$ cat src/rtl/serdes_pkg.sv
// serdes_pkg: shared word width, K28.5 comma values and aligner state type
package serdes_pkg;
    localparam int WORD_W = 10;
    localparam logic [WORD_W-1:0] K28_5_NEG = 10'h17C;
    localparam logic [WORD_W-1:0] K28_5_POS = 10'h283;
    typedef enum logic {HUNT, LOCK} align_state_t;
endpackage

$ cat src/rtl/comma_detect.sv
// comma_detect: flags a 10-bit window equal to either K28.5 disparity form
module comma_detect
    import serdes_pkg::*;
#(
    parameter logic [WORD_W-1:0] COMMA_NEG = K28_5_NEG,
    parameter logic [WORD_W-1:0] COMMA_POS = K28_5_POS
) (
    input  logic [WORD_W-1:0] win,
    output logic              match
);
    assign match = (win == COMMA_NEG) || (win == COMMA_POS);
endmodule

$ cat src/rtl/sipo_deserializer.sv
// sipo_deserializer: LSB-first serial to 10-bit words with K28.5 comma alignment
module sipo_deserializer
    import serdes_pkg::*;
#(
    parameter int                LOSS_THRESH = 4,
    parameter logic [WORD_W-1:0] COMMA_NEG   = K28_5_NEG,
    parameter logic [WORD_W-1:0] COMMA_POS   = K28_5_POS
) (
    input  logic              clk,
    input  logic              rst,
    input  logic              ser_in,
    input  logic              ser_valid,
    output logic [WORD_W-1:0] par_out,
    output logic              par_valid,
    output logic              is_comma,
    output logic              locked
);
    logic [WORD_W-1:0] sr, win;
    logic [3:0]        bit_cnt, bit_d, miss_cnt, miss_d;
    logic              match, emit;
    align_state_t      state, state_d;

    assign win = {ser_in, sr[WORD_W-1:1]};

    comma_detect #(.COMMA_NEG(COMMA_NEG), .COMMA_POS(COMMA_POS)) u_comma (
        .win  (win),
        .match(match)
    );

    // Aligner: lock on first comma, emit every 10th bit, realign after LOSS_THRESH stray commas
    always_comb begin
        state_d = state;
        bit_d   = bit_cnt;
        miss_d  = miss_cnt;
        emit    = 1'b0;
        if (ser_valid) begin
            if (state == HUNT) begin
                if (match) begin
                    emit    = 1'b1;
                    bit_d   = 4'd0;
                    miss_d  = 4'd0;
                    state_d = LOCK;
                end
            end else if (bit_cnt == 4'd9) begin
                emit   = 1'b1;
                bit_d  = 4'd0;
                miss_d = match ? 4'd0 : miss_cnt;
            end else if (match && (miss_cnt + 4'd1 == 4'(LOSS_THRESH))) begin
                emit   = 1'b1;
                bit_d  = 4'd0;
                miss_d = 4'd0;
            end else begin
                bit_d  = bit_cnt + 4'd1;
                miss_d = match ? miss_cnt + 4'd1 : miss_cnt;
            end
        end
    end

    // State, counters and shift register; all hold while ser_valid is low
    always_ff @(posedge clk or negedge rst) begin
        if (!rst) begin
            state    <= HUNT;
            bit_cnt  <= 4'd0;
            miss_cnt <= 4'd0;
            sr       <= '0;
        end else begin
            state    <= state_d;
            bit_cnt  <= bit_d;
            miss_cnt <= miss_d;
            if (ser_valid) sr <= win;
        end
    end

    // Registered word, strobe, comma flag and lock indication
    always_ff @(posedge clk or negedge rst) begin
        if (!rst) begin
            par_out   <= '0;
            par_valid <= 1'b0;
            is_comma  <= 1'b0;
            locked    <= 1'b0;
        end else begin
            if (emit) par_out <= win;
            par_valid <= emit;
            is_comma  <= emit & match;
            locked    <= (state_d == LOCK);
        end
    end
endmodule

$ cat config.mk
export PLATFORM = ihp-sg13g2
export DESIGN_NAME = sipo_deserializer
export DESIGN_NICKNAME = d
export VERILOG_FILES = /design/src/rtl/serdes_pkg.sv /design/src/rtl/comma_detect.sv /design/src/rtl/sipo_deserializer.sv
export SDC_FILE = /design/constraint.sdc
export NUM_CORES = 1
export LEC_CHECK = 0
export BUFFER_PORTS_ARGS = -buffer_cell sg13g2_buf_2
export CAP_MARGIN = 25
export CORE_MARGIN = 22
export CORE_UTILIZATION = 56
export CTS_CLUSTER_SIZE = 4
export DETAILED_ROUTE_END_ITERATION = 8
export PLACE_DENSITY = 0.89
export SYNTH_ARGS = -nofsm -noshare
export SYNTH_HDL_FRONTEND = slang
export SYNTH_SLANG_ARGS = --single-unit
$ cat constraint.sdc
create_clock -name clk -period 1.8 [get_ports clk]
set_clock_uncertainty 0.05 [all_clocks]
set_input_delay 0.36 -clock clk [delete_from_list [all_inputs] [get_ports clk]]
set_output_delay 0.36 -clock clk [all_outputs]
set_load 0.01 [all_outputs]
==> results.md, run 1 <==
- #FFs+latches synth: 30
- # setup viols final: 0
- Final HPWL DP: approximately 3 mm
- Initial Util: 0.5865
- Tap cells: 0
- Combinational fraction of design power: 0.178
- Most frequent cells in the layout: dfrbpq_1 (30), buf_2 (25), mux2_1 (16), o21ai_1 (10)
- Total chip power: about 1.8 mW
- Final period utilization: 0.8281
- # resized after CTS: 0
- Critical Path Start: sr[6]$_DFFE_PN0P_
- CTS Buf Count: 9
- Seq/Total Area, Yosys: 0.5887
- Vias/cell: around 6.7
- Detailed Routing Iterations Pass 1: 4
- CP Launch Type: flip-flop
- DP Worst Slack: about 0.15 ns
- Post-placement cell area: 0.002678 mm²
- Max_cap viols: 0
- CP arrival: approximately 1.6 ns
- Tot GR Track Use: 0.05006
- Core area: 0.004257 mm²
- Final instance area: between 0.002 and 0.003 mm²
- PortBufs: 16
- Synth unique cells: 27
- Crit end category: flip-flop
- Final hold violations: 0
- Crit-path slowest cell: nor4_1
- Switching Share: 0.2106
- # IOs: 17
- Least-Margin Pin Slew: roughly 0.25 ns
- Clock Latency Late Sink: ~0.24 ns
- PnR worst setup slack: between 0.3 and 0.4 ns
- Slowest Stage Delay on Critical Path: between 0.2 and 0.3 ns
- Leakage: 107.4 nW
- Clock period minus worst slack: 1.491 ns
- PwrDens: approximately 660 mW/mm²
- Clock sink total: 30
- Outcome: finished clean
- Wire per inst: roughly 26 µm
- CTS tree: done
- Ranking of synthesized cells by area: dfrbpq_1 (59%), mux2_1 (12%), o21ai_1 (3.6%), a21oi_1 (2.5%), mux2_2 (2.4%)
- Cells after synthesis: 118
- Fmax: about 0.67 GHz
- H-tree depth: 3
- Max-fanout violation count: 0
- Die Y: 110.8 µm
- Most common cell after layout, fill and taps aside: dfrbpq_1
- Final nets: about 150
- Reg power frac: 0.687
- Clk buf depth: 2
- Via count: 998
- Total grt overflow: 0
- Critical path class: flip-flop to flip-flop
- Net Switching: about 0.39 mW
- Number of setup buffers added after CTS: 0
- Delay-heaviest family, CP: simple AND/OR/NAND/NOR gates
- Hold_buf cts: 0
- Mapped Nets: about 120
- Initial antenna violation count: 0
- Synth area leader: dfrbpq_1
- Area delta synth->final: 10.97%
- WP buf/inv: 1
- Int Pwr: approximately 1.5 mW
- Top cell type's share of synthesized area: 0.5887
- Inserted Diodes: 0
- Fin. max-slew vios: 0
- Largest net degree at the start of global routing: 9
- Antenna-violating nets left: 0
- Die footprint: roughly 0.012 mm²
- Clk root buf: buf_2
- Layout fillers: 210
- Rel. slew slack: 0.8991
- Fin util: 0.6509
- Placed insts: around 140
- Reg clk slew, reported paths: 0.06 ns
- Min-delay worst type: primary input to async pin
- Worst r2r src: sr[6]$_DFFE_PN0P_
- Syn. warnings: 1
- RSZ-0062 raised after global routing: no
- Finished Layout Cells: 150
- Setup TNS Final: 0 ns
- Drc violations: 0
- CP Data Required Time: 1.87 ns
- Number of global-route vias before repair: about 1000
- Layout cell share with drive strength beyond 1: 0.2400
- Reg-to-reg slack, setup: about 0.31 ns
- Max VDD drop: 0.002413 V
- Hold WS: approximately 0.27 ns
- Cell area after synthesis: 0.002497 mm²
- DRT iter0 DRCs: 88
- CP max FO: 6
- Avg Cell Area, Syn: roughly 21 µm²
- Final estimated routing congestion in global placement: slightly above 0.5
- Global-route wire length before repair: 6.465 mm
- Final wirelength: between 3 and 4 mm
- Die W: between 100 and 150 µm
- Clk pwr share: 0.134
- FF-to-FF path depth: 6
- Cell Chain, Critical Path: nand4_1 -> nor4_1 -> nor3_1 -> nor2_2 -> buf_8 -> mux2_2
- Worst path depth: 6
- # rows: 17
area by class of cell:
| cell class | instances | area, µm² | area share |
|---|---|---|---|
| flip-flops and latches | 30 | 1470 | 0.5305 |
| multi-input cells | 81 | 967.1 | 0.3491 |
| repair buffers | 24 | 219.5 | 0.07924 |
| clock buffers | 9 | 81.65 | 0.02947 |
| inverters | 4 | 21.77 | 0.007859 |
| clock inverters | 2 | 10.89 | 0.003929 |
final timing paths:
kind / end
max in group asynchronous: sr[4]$_DFFE_PN0P_
min in group clk: par_out[2]$_DFFE_PN0P_
min reg2reg: par_out[2]$_DFFE_PN0P_
min: is_comma$_DFF_PN0_
max reg2reg: par_out[0]$_DFFE_PN0P_
max: par_out[0]$_DFFE_PN0P_
synthesized netlist by cell type (all sizes together):
cell type and count:
nor2 8, mux2 19, and2 3, a221oi 1, nand2b 3, nor2b 1
or2 2, nand4 4, nor3 2, a21o 1, inv 4, dfrbpq 30
nor4 4, or4 2, a21oi 7, buf 3, a22oi 1, o21ai 10
or3 3, nand3 3, nand2 7
state kept, by name, summed over array words and instances (netlist names):
register / count
par_valid: 1
miss_cnt: 4
is_comma: 1
par_out: 10
sr: 9
bit_cnt: 4
locked: 1
layer usage:
layer | wire length (µm) | vias to the layer above | part of all wire | global-route usage
Metal1 | - | 511 | - | -
Metal2 | 2156 | 454 | 0.55 | 0.1341
Metal3 | 1639 | 33 | 0.42 | 0.07344
Metal4 | 142 | 0 | 0.036 | 0.0007911
Metal5 | 0 | - | 0 | 0
power by group through the flow:
stage	sequential (mW)	clock (mW)	combinational (mW)
after floorplan	1.27	0	0.173
after global placement	1.27	0	0.322
after detailed placement	1.28	0	0.332
after CTS	1.27	0.256	0.334
after global routing	1.29	0.287	0.360
final	1.26	0.247	0.328
logic make-up after synthesis:
logic type,share of synthesized area
simple gates,0.1701
mux,0.1403
flops,0.5887
buf+inv,0.02398
compound gates,0.07702
No activity file was read; power rests on OpenSTA's default activity.
==> inputs of run 2 (changes only) <==
--- a/config.mk
+++ b/config.mk
@@ -8,10 +8,10 @@
 export BUFFER_PORTS_ARGS = -buffer_cell sg13g2_buf_2
 export CAP_MARGIN = 25
 export CORE_MARGIN = 22
-export CORE_UTILIZATION = 56
+export CORE_UTILIZATION = 51
 export CTS_CLUSTER_SIZE = 4
 export DETAILED_ROUTE_END_ITERATION = 8
-export PLACE_DENSITY = 0.89
+export PLACE_DENSITY = 0.85
 export SYNTH_ARGS = -nofsm -noshare
 export SYNTH_HDL_FRONTEND = slang
 export SYNTH_SLANG_ARGS = --single-unit
==> constraint.sdc (replaced) <==
create_clock -name clk -period 1.3 [get_ports clk]
set_clock_uncertainty 0.05 [all_clocks]
set_input_delay 0.26 -clock clk [delete_from_list [all_inputs] [get_ports clk]]
set_output_delay 0.26 -clock clk [all_outputs]
set_load 0.01 [all_outputs]
==> results.md, run 2 (same netlist as run 1, synthesis figures left out) <==
- Outcome: finished, violations left
- Violated checks: setup timing
- Area delta synth->final: 23.33%
- Clk buf depth: 2 (unchanged)
- PortBufs: 16 (unchanged)
- Final HPWL DP: 3.440 mm (+15%)
- CP Launch Type: flip-flop
- Number of global-route vias before repair: 1130 (+11%)
- Wire per inst: 25.87 µm (-1.5%)
- Min-delay worst type: primary input to async pin
- Most frequent cells in the layout: buf_1 (30), dfrbpq_1 (25), buf_2 (20), mux2_1 (16), o21ai_1 (10)
- Final hold violations: 0 (unchanged)
- Total grt overflow: 0 (unchanged)
- Drc violations: 0 (unchanged)
- Most common cell after layout, fill and taps aside: buf_1
- Final nets: 181 (+18%)
- Fmax: 0.7614 GHz (+13%)
- Final estimated routing congestion in global placement: 0.4784 (-6.1%)
- DRT iter0 DRCs: 138 (+57%)
- # setup viols final: 5 (+5)
- PwrDens: 894.1 mW/mm² (+35%)
- PnR worst setup slack: -0.01344 ns (-0.3229 ns)
- Crit end category: flip-flop
- CP max FO: 3 (-3)
- Largest net degree at the start of global routing: 9 (unchanged)
- Reg-to-reg slack, setup: -0.01 ns (-0.32 ns)
- Die W: 114.0 µm (+2.9%)
- Antenna-violating nets left: 0 (unchanged)
- # rows: 18 (+1)
- Clock Latency Late Sink: 0.22 ns (-0.02 ns)
- Via count: 1105 (+11%)
- CP Data Required Time: 1.35 ns (-0.52 ns)
- H-tree depth: 3 (unchanged)
- Final period utilization: 1.010 (+0.1823)
- Leakage: 123.7 nW (+15%)
- Top reg by flops: par_out
- Max-fanout violation count: 0 (unchanged)
- RSZ-0062 raised after global routing: yes
- Post-placement cell area: 0.002825 mm² (+5.5%)
- Final wirelength: 4.579 mm (+16%)
- Detailed Routing Iterations Pass 1: 4 (unchanged)
- Max FFs per register: 10 (unchanged)
- Fin util: 0.6502 (-0.0007030)
- CP arrival: 1.37 ns (-0.19 ns)
- Tot GR Track Use: 0.05299 (+0.002934)
- Critical path class: flip-flop to flip-flop
- FF-to-FF path depth: 7 (+1)
- Max_cap viols: 0 (unchanged)
- Max VDD drop: 0.004588 V (+90%)
- Global-route wire length before repair: 7.135 mm (+10%)
- Tap cells: 0 (unchanged)
- # IOs: 17 (unchanged)
- Reg clk slew, reported paths: 0.04 ns (-0.02 ns)
- Clock sink total: 30 (unchanged)
- Clk root buf: buf_4
- Hold_buf cts: 0 (unchanged)
- RR Endpoint: par_out[0]$_DFFE_PN0P_
- Core area: 0.004736 mm² (+11%)
- Vias/cell: 6.243 (-6.2%)
- Inserted Diodes: 0 (unchanged)
- Layout cell share with drive strength beyond 1: 0.2994 (+0.05944)
- CTS Buf Count: 9 (unchanged)
- Fin. max-slew vios: 0 (unchanged)
- Die Y: 114.0 µm (+2.9%)
- Biggest regs: par_out (10), sr (9)
- CTS tree: done
- Rel. slew slack: 0.9135 (+0.01431)
- Initial antenna violation count: 0 (unchanged)
- Least-Margin Pin Slew: 0.2170 ns (-0.03587 ns)
- Clock period minus worst slack: 1.313 ns (-0.1771 ns)
- Initial Util: 0.5272 (-0.05933)
- Final instance area: 0.003079 mm² (+11%)
- Worst r2r src: sr[8]$_DFFE_PN0P_
- Die footprint: 0.01299 mm² (+5.9%)
-- run 2: power by group --
part | total [mW] | internal [mW] | switching [mW]
clock network | 0.465 | 0.257 | 0.208
logic | 0.533 | 0.293 | 0.239
registers | 1.76 | 1.63 | 0.128
total | 2.75 | 2.18 | 0.575
-- run 2: worst max-delay path, cell delays in order, from the launching register on --
cell      delay, ns
dfrbpq_2       0.19
or4_1          0.23
buf_1          0.10
nor4_2         0.14
nor3_2         0.09
nor2_2         0.11
buf_2          0.11
mux2_2         0.17
-- run 2: stage by stage --
step	total power, mW	instances	setup TNS, ns	hold WS (ns)	worst slack, ns
after floorplan	2.002	118	0	0.2375	0.01146
after global routing	2.888	177	-0.5674	0.2213	-0.06197
after CTS	2.757	173	0	0.2236	0.001749
final	2.753	177	-0.02855	0.2313	-0.01344
after global placement	2.235	159	-0.1889	0.2559	-0.03422
after detailed placement	2.276	159	-1.419	0.2584	-0.1417
-- run 2: layout make-up --
cell class | count | area (µm²)
inverter | 4 | 21.77
fill | 225 | 1657
multi-input combinational | 81 | 1014
clock inverter | 2 | 10.89
timing repair buffer | 51 | 422.8
sequential | 30 | 1479
clock buffer | 9 | 130.6
-- run 2: worst max-delay path by stage --
stage               cells after the start                      to              start
finish                                  7  par_out[0]$_DFFE_PN0P_  sr[8]$_DFFE_PN0P_
global route                            7  par_out[1]$_DFFE_PN0P_  sr[8]$_DFFE_PN0P_
CTS                                     7  par_out[0]$_DFFE_PN0P_  sr[8]$_DFFE_PN0P_
detailed placement                      7  par_out[0]$_DFFE_PN0P_             ser_in
global placement                        7  par_out[0]$_DFFE_PN0P_             ser_in
floorplan                               6  par_out[5]$_DFFE_PN0P_             ser_in
-- run 2: timing repair --
item                       in CTS  in global routing
setup endpoints to repair      10                 17
resized for setup               4                 11
gates cloned                    0                  0
setup buffers                   3                  4
pin swaps                       6                 11
-- run 2: routing by layer --
| metal | vias up | GRT usage | routed length (µm) |
|---|---|---|---|
| Metal1 | 568 | - | - |
| Metal2 | 505 | 0.1461 | 2558 |
| Metal3 | 32 | 0.07553 | 1867 |
| Metal4 | 0 | 0 | 153 |
| Metal5 | - | 0 | 0 |
==> inputs of run 3 (changes only) <==
--- a/config.mk
+++ b/config.mk
@@ -12,6 +12,7 @@
 export CTS_CLUSTER_SIZE = 4
 export DETAILED_ROUTE_END_ITERATION = 8
 export PLACE_DENSITY = 0.85
+export SKIP_LAST_GASP = 1
 export SYNTH_ARGS = -nofsm -noshare
 export SYNTH_HDL_FRONTEND = slang
 export SYNTH_SLANG_ARGS = --single-unit
==> results.md, run 3 (same netlist as run 1, synthesis figures left out) <==
- PwrDens: 893.8 mW/mm² (about the same)
- Detailed Routing Iterations Pass 1: 4 (unchanged)
- Max-fanout violation count: 0 (unchanged)
- Die W: 114.0 µm (unchanged)
- Clock period minus worst slack: 1.313 ns (-0.000001000 ns)
- DRT iter0 DRCs: 139 (+0.72%)
- Via count: 1103 (-0.18%)
- CP max FO: 3 (unchanged)
- Switching Share: 0.2091 (+0.0002282)
- Global-route wire length before repair: 7.135 mm (unchanged)
- Layout cell share with drive strength beyond 1: 0.2938 (-0.005650)
- Rel. slew slack: 0.9135 (unchanged)
- Hold WS: 0.2313 ns (unchanged)
- Multi-input logic area: 0.001014 mm² (unchanged)
- Biggest regs: par_out (10), sr (9)
- Critical path class: flip-flop to flip-flop
- Setup TNS Final: -0.02854 ns (+0.000004600 ns)
- # setup viols final: 5 (unchanged)
- Max VDD drop: 0.004566 V (-0.47%)
- Most frequent cells in the layout: buf_1 (30), dfrbpq_1 (26), buf_2 (20), mux2_1 (16), o21ai_1 (10)
- Inserted Diodes: 0 (unchanged)
- Max_cap viols: 0 (unchanged)
- Max FFs per register: 10 (unchanged)
- Die Y: 114.0 µm (unchanged)
- FF-to-FF path depth: 7 (unchanged)
- Most common cell after layout, fill and taps aside: buf_1
- Clock sink total: 30 (unchanged)
- Clk pwr share: 0.169 (about the same)
- Routed length on Metal2: 2.560 mm (about the same)
- Leakage: 123.7 nW (about the same)
- Final nets: 181 (unchanged)
- Vias/cell: 6.232 (-0.18%)
- Fmax: 0.7614 GHz (unchanged)
- Final wirelength: 4.581 mm (about the same)
- Violated checks: setup timing
- RSZ-0062 raised after global routing: yes
- PnR worst setup slack: -0.01344 ns (+0.000001000 ns)
- Initial Util: 0.5272 (unchanged)
- Initial antenna violation count: 0 (unchanged)
- Outcome: finished, violations left
- Reg clk slew, reported paths: 0.04 ns (about the same)
- CTS Buf Count: 9 (unchanged)
- Antenna-violating nets left: 0 (unchanged)
- Tot GR Track Use: 0.05299 (unchanged)
- Tap cells: 0 (unchanged)
- # rows: 18 (unchanged)
- Net Switching: 0.5752 mW (about the same)
- Final period utilization: 1.010 (about the same)
- Total chip power: 2.751 mW (about the same)
- Final estimated routing congestion in global placement: 0.4784 (unchanged)
- Min-delay worst type: primary input to async pin
- Hold_buf cts: 0 (unchanged)
- Total grt overflow: 0 (unchanged)
- Int Pwr: 2.175 mW (-0.11%)
- Critical Path Start: sr[8]$_DFFE_PN0P_
- CTS tree: done
- Combinational fraction of design power: 0.194 (about the same)
- Slowest Stage Delay on Critical Path: 0.23 ns (about the same)
- Largest net degree at the start of global routing: 9 (unchanged)
- Core area: 0.004736 mm² (unchanged)
- Clk buf depth: 2 (unchanged)
- Layout fillers: 226 (+0.44%)
- DR WL Metal4: 153 µm (unchanged)
- # IOs: 17 (unchanged)
- CP arrival: 1.37 ns (about the same)
- Worst r2r src: sr[8]$_DFFE_PN0P_
- Fin. max-slew vios: 0 (unchanged)
- Crit-path slowest cell: or4_1
- H-tree depth: 3 (unchanged)
- Reg power frac: 0.637 (about the same)
- Crit path to: par_out[0]$_DFFE_PN0P_
- PortBufs: 16 (unchanged)
- Final HPWL DP: 3.440 mm (unchanged)
- Wire per inst: 25.88 µm (about the same)
- CP Launch Type: flip-flop
- Final hold violations: 0 (unchanged)
- Top reg by flops: par_out
- RR Endpoint: par_out[0]$_DFFE_PN0P_
- Clk root buf: buf_4
- Clock Latency Late Sink: 0.22 ns (about the same)
- Least-Margin Pin Slew: 0.2170 ns (-0.0000002384 ns)
- Crit end category: flip-flop
- Area delta synth->final: 23.26% (about the same)
- CP Data Required Time: 1.35 ns (about the same)
- Die footprint: 0.01299 mm² (unchanged)
- Number of global-route vias before repair: 1130 (unchanged)
- Register Area: 0.001477 mm² (-0.12%)
- Cell Chain, Critical Path: or4_1 -> buf_1 -> nor4_2 -> nor3_2 -> nor2_2 -> buf_2 -> mux2_2
- Drc violations: 0 (unchanged)
- Metal3 WL: 1.867 mm (unchanged)
- Reg-to-reg slack, setup: -0.01 ns (about the same)
run 3: changes by cell type in the layout (fill, tap and decap cells not counted):
cell and delta:
dfrbpq_2 -1, dfrbpq_1 +1
run 3: critical path, delay by kind of cell, from the launching register on:
family | cells | cell delay (ns)
buffers and inverters | 2 | 0.21
muxes | 1 | 0.17
and+or+nand+nor | 4 | 0.57
DFF | 1 | 0.19
run 3: repair_timing:
action | in CTS | in global routing
setup buffers | 3 | 4
pin swaps | 6 | 10
gates resized for setup | 4 | 10
endpoints found under the setup margin | 10 | 17
run 3: layout make-up:
class | instances | area share
inverters | 4 | 0.007075
clock buffers | 9 | 0.04245
clock inverters | 2 | 0.003538
flip-flops and latches | 30 | 0.4800
multi-input cells | 81 | 0.3296
repair buffers | 51 | 0.1374
run 3: layer usage:
layer / up-vias / global-route usage / part of all wire
Metal4: 0 / 0 / 0.033
Metal2: 503 / 0.1461 / 0.56
Metal5: - / 0 / 0
Metal1: 568 / - / -
Metal3: 32 / 0.07553 / 0.41
run 3: worst min-delay path by stage:
| stage | to | startpoint | depth (start not counted) | slack (ns) |
|---|---|---|---|---|
| 6_report | sr[2]$_DFFE_PN0P_ | rst | 1 | 0.23 |
| 5_1_grt | sr[8]$_DFFE_PN0P_ | rst | 1 | 0.22 |
| 4_1_cts | sr[9]$_DFFE_PN0P_ | rst | 1 | 0.22 |
| 3_5_place_dp | par_out[9]$_DFFE_PN0P_ | par_out[9]$_DFFE_PN0P_ | 1 | 0.26 |
| 3_3_place_gp | bit_cnt[3]$_DFFE_PN0P_ | bit_cnt[3]$_DFFE_PN0P_ | 2 | 0.26 |
| 2_1_floorplan | bit_cnt[3]$_DFFE_PN0P_ | bit_cnt[3]$_DFFE_PN0P_ | 2 | 0.24 |
run 3: per-stage QoR:
step | area, µm² | util | instances | setup slack (ns)
global route | 3077 | 0.6498 | 177 | -0.06197
global placement | 2825 | 0.5966 | 159 | -0.03422
floorplan | 2497 | - | 118 | 0.01146
finish | 3077 | 0.6498 | 177 | -0.01344
CTS | 3021 | 0.6379 | 173 | 0.001749
detailed placement | 2825 | 0.5966 | 159 | -0.1417
run 3: power by group through the flow:
stage / sequential (mW) / clock (mW) / combinational, mW
2_1_floorplan: 1.76 / 0 / 0.240
3_3_place_gp: 1.74 / 0 / 0.494
3_5_place_dp: 1.76 / 0 / 0.517
4_1_cts: 1.75 / 0.481 / 0.529
5_1_grt: 1.78 / 0.519 / 0.586
6_report: 1.75 / 0.465 / 0.532
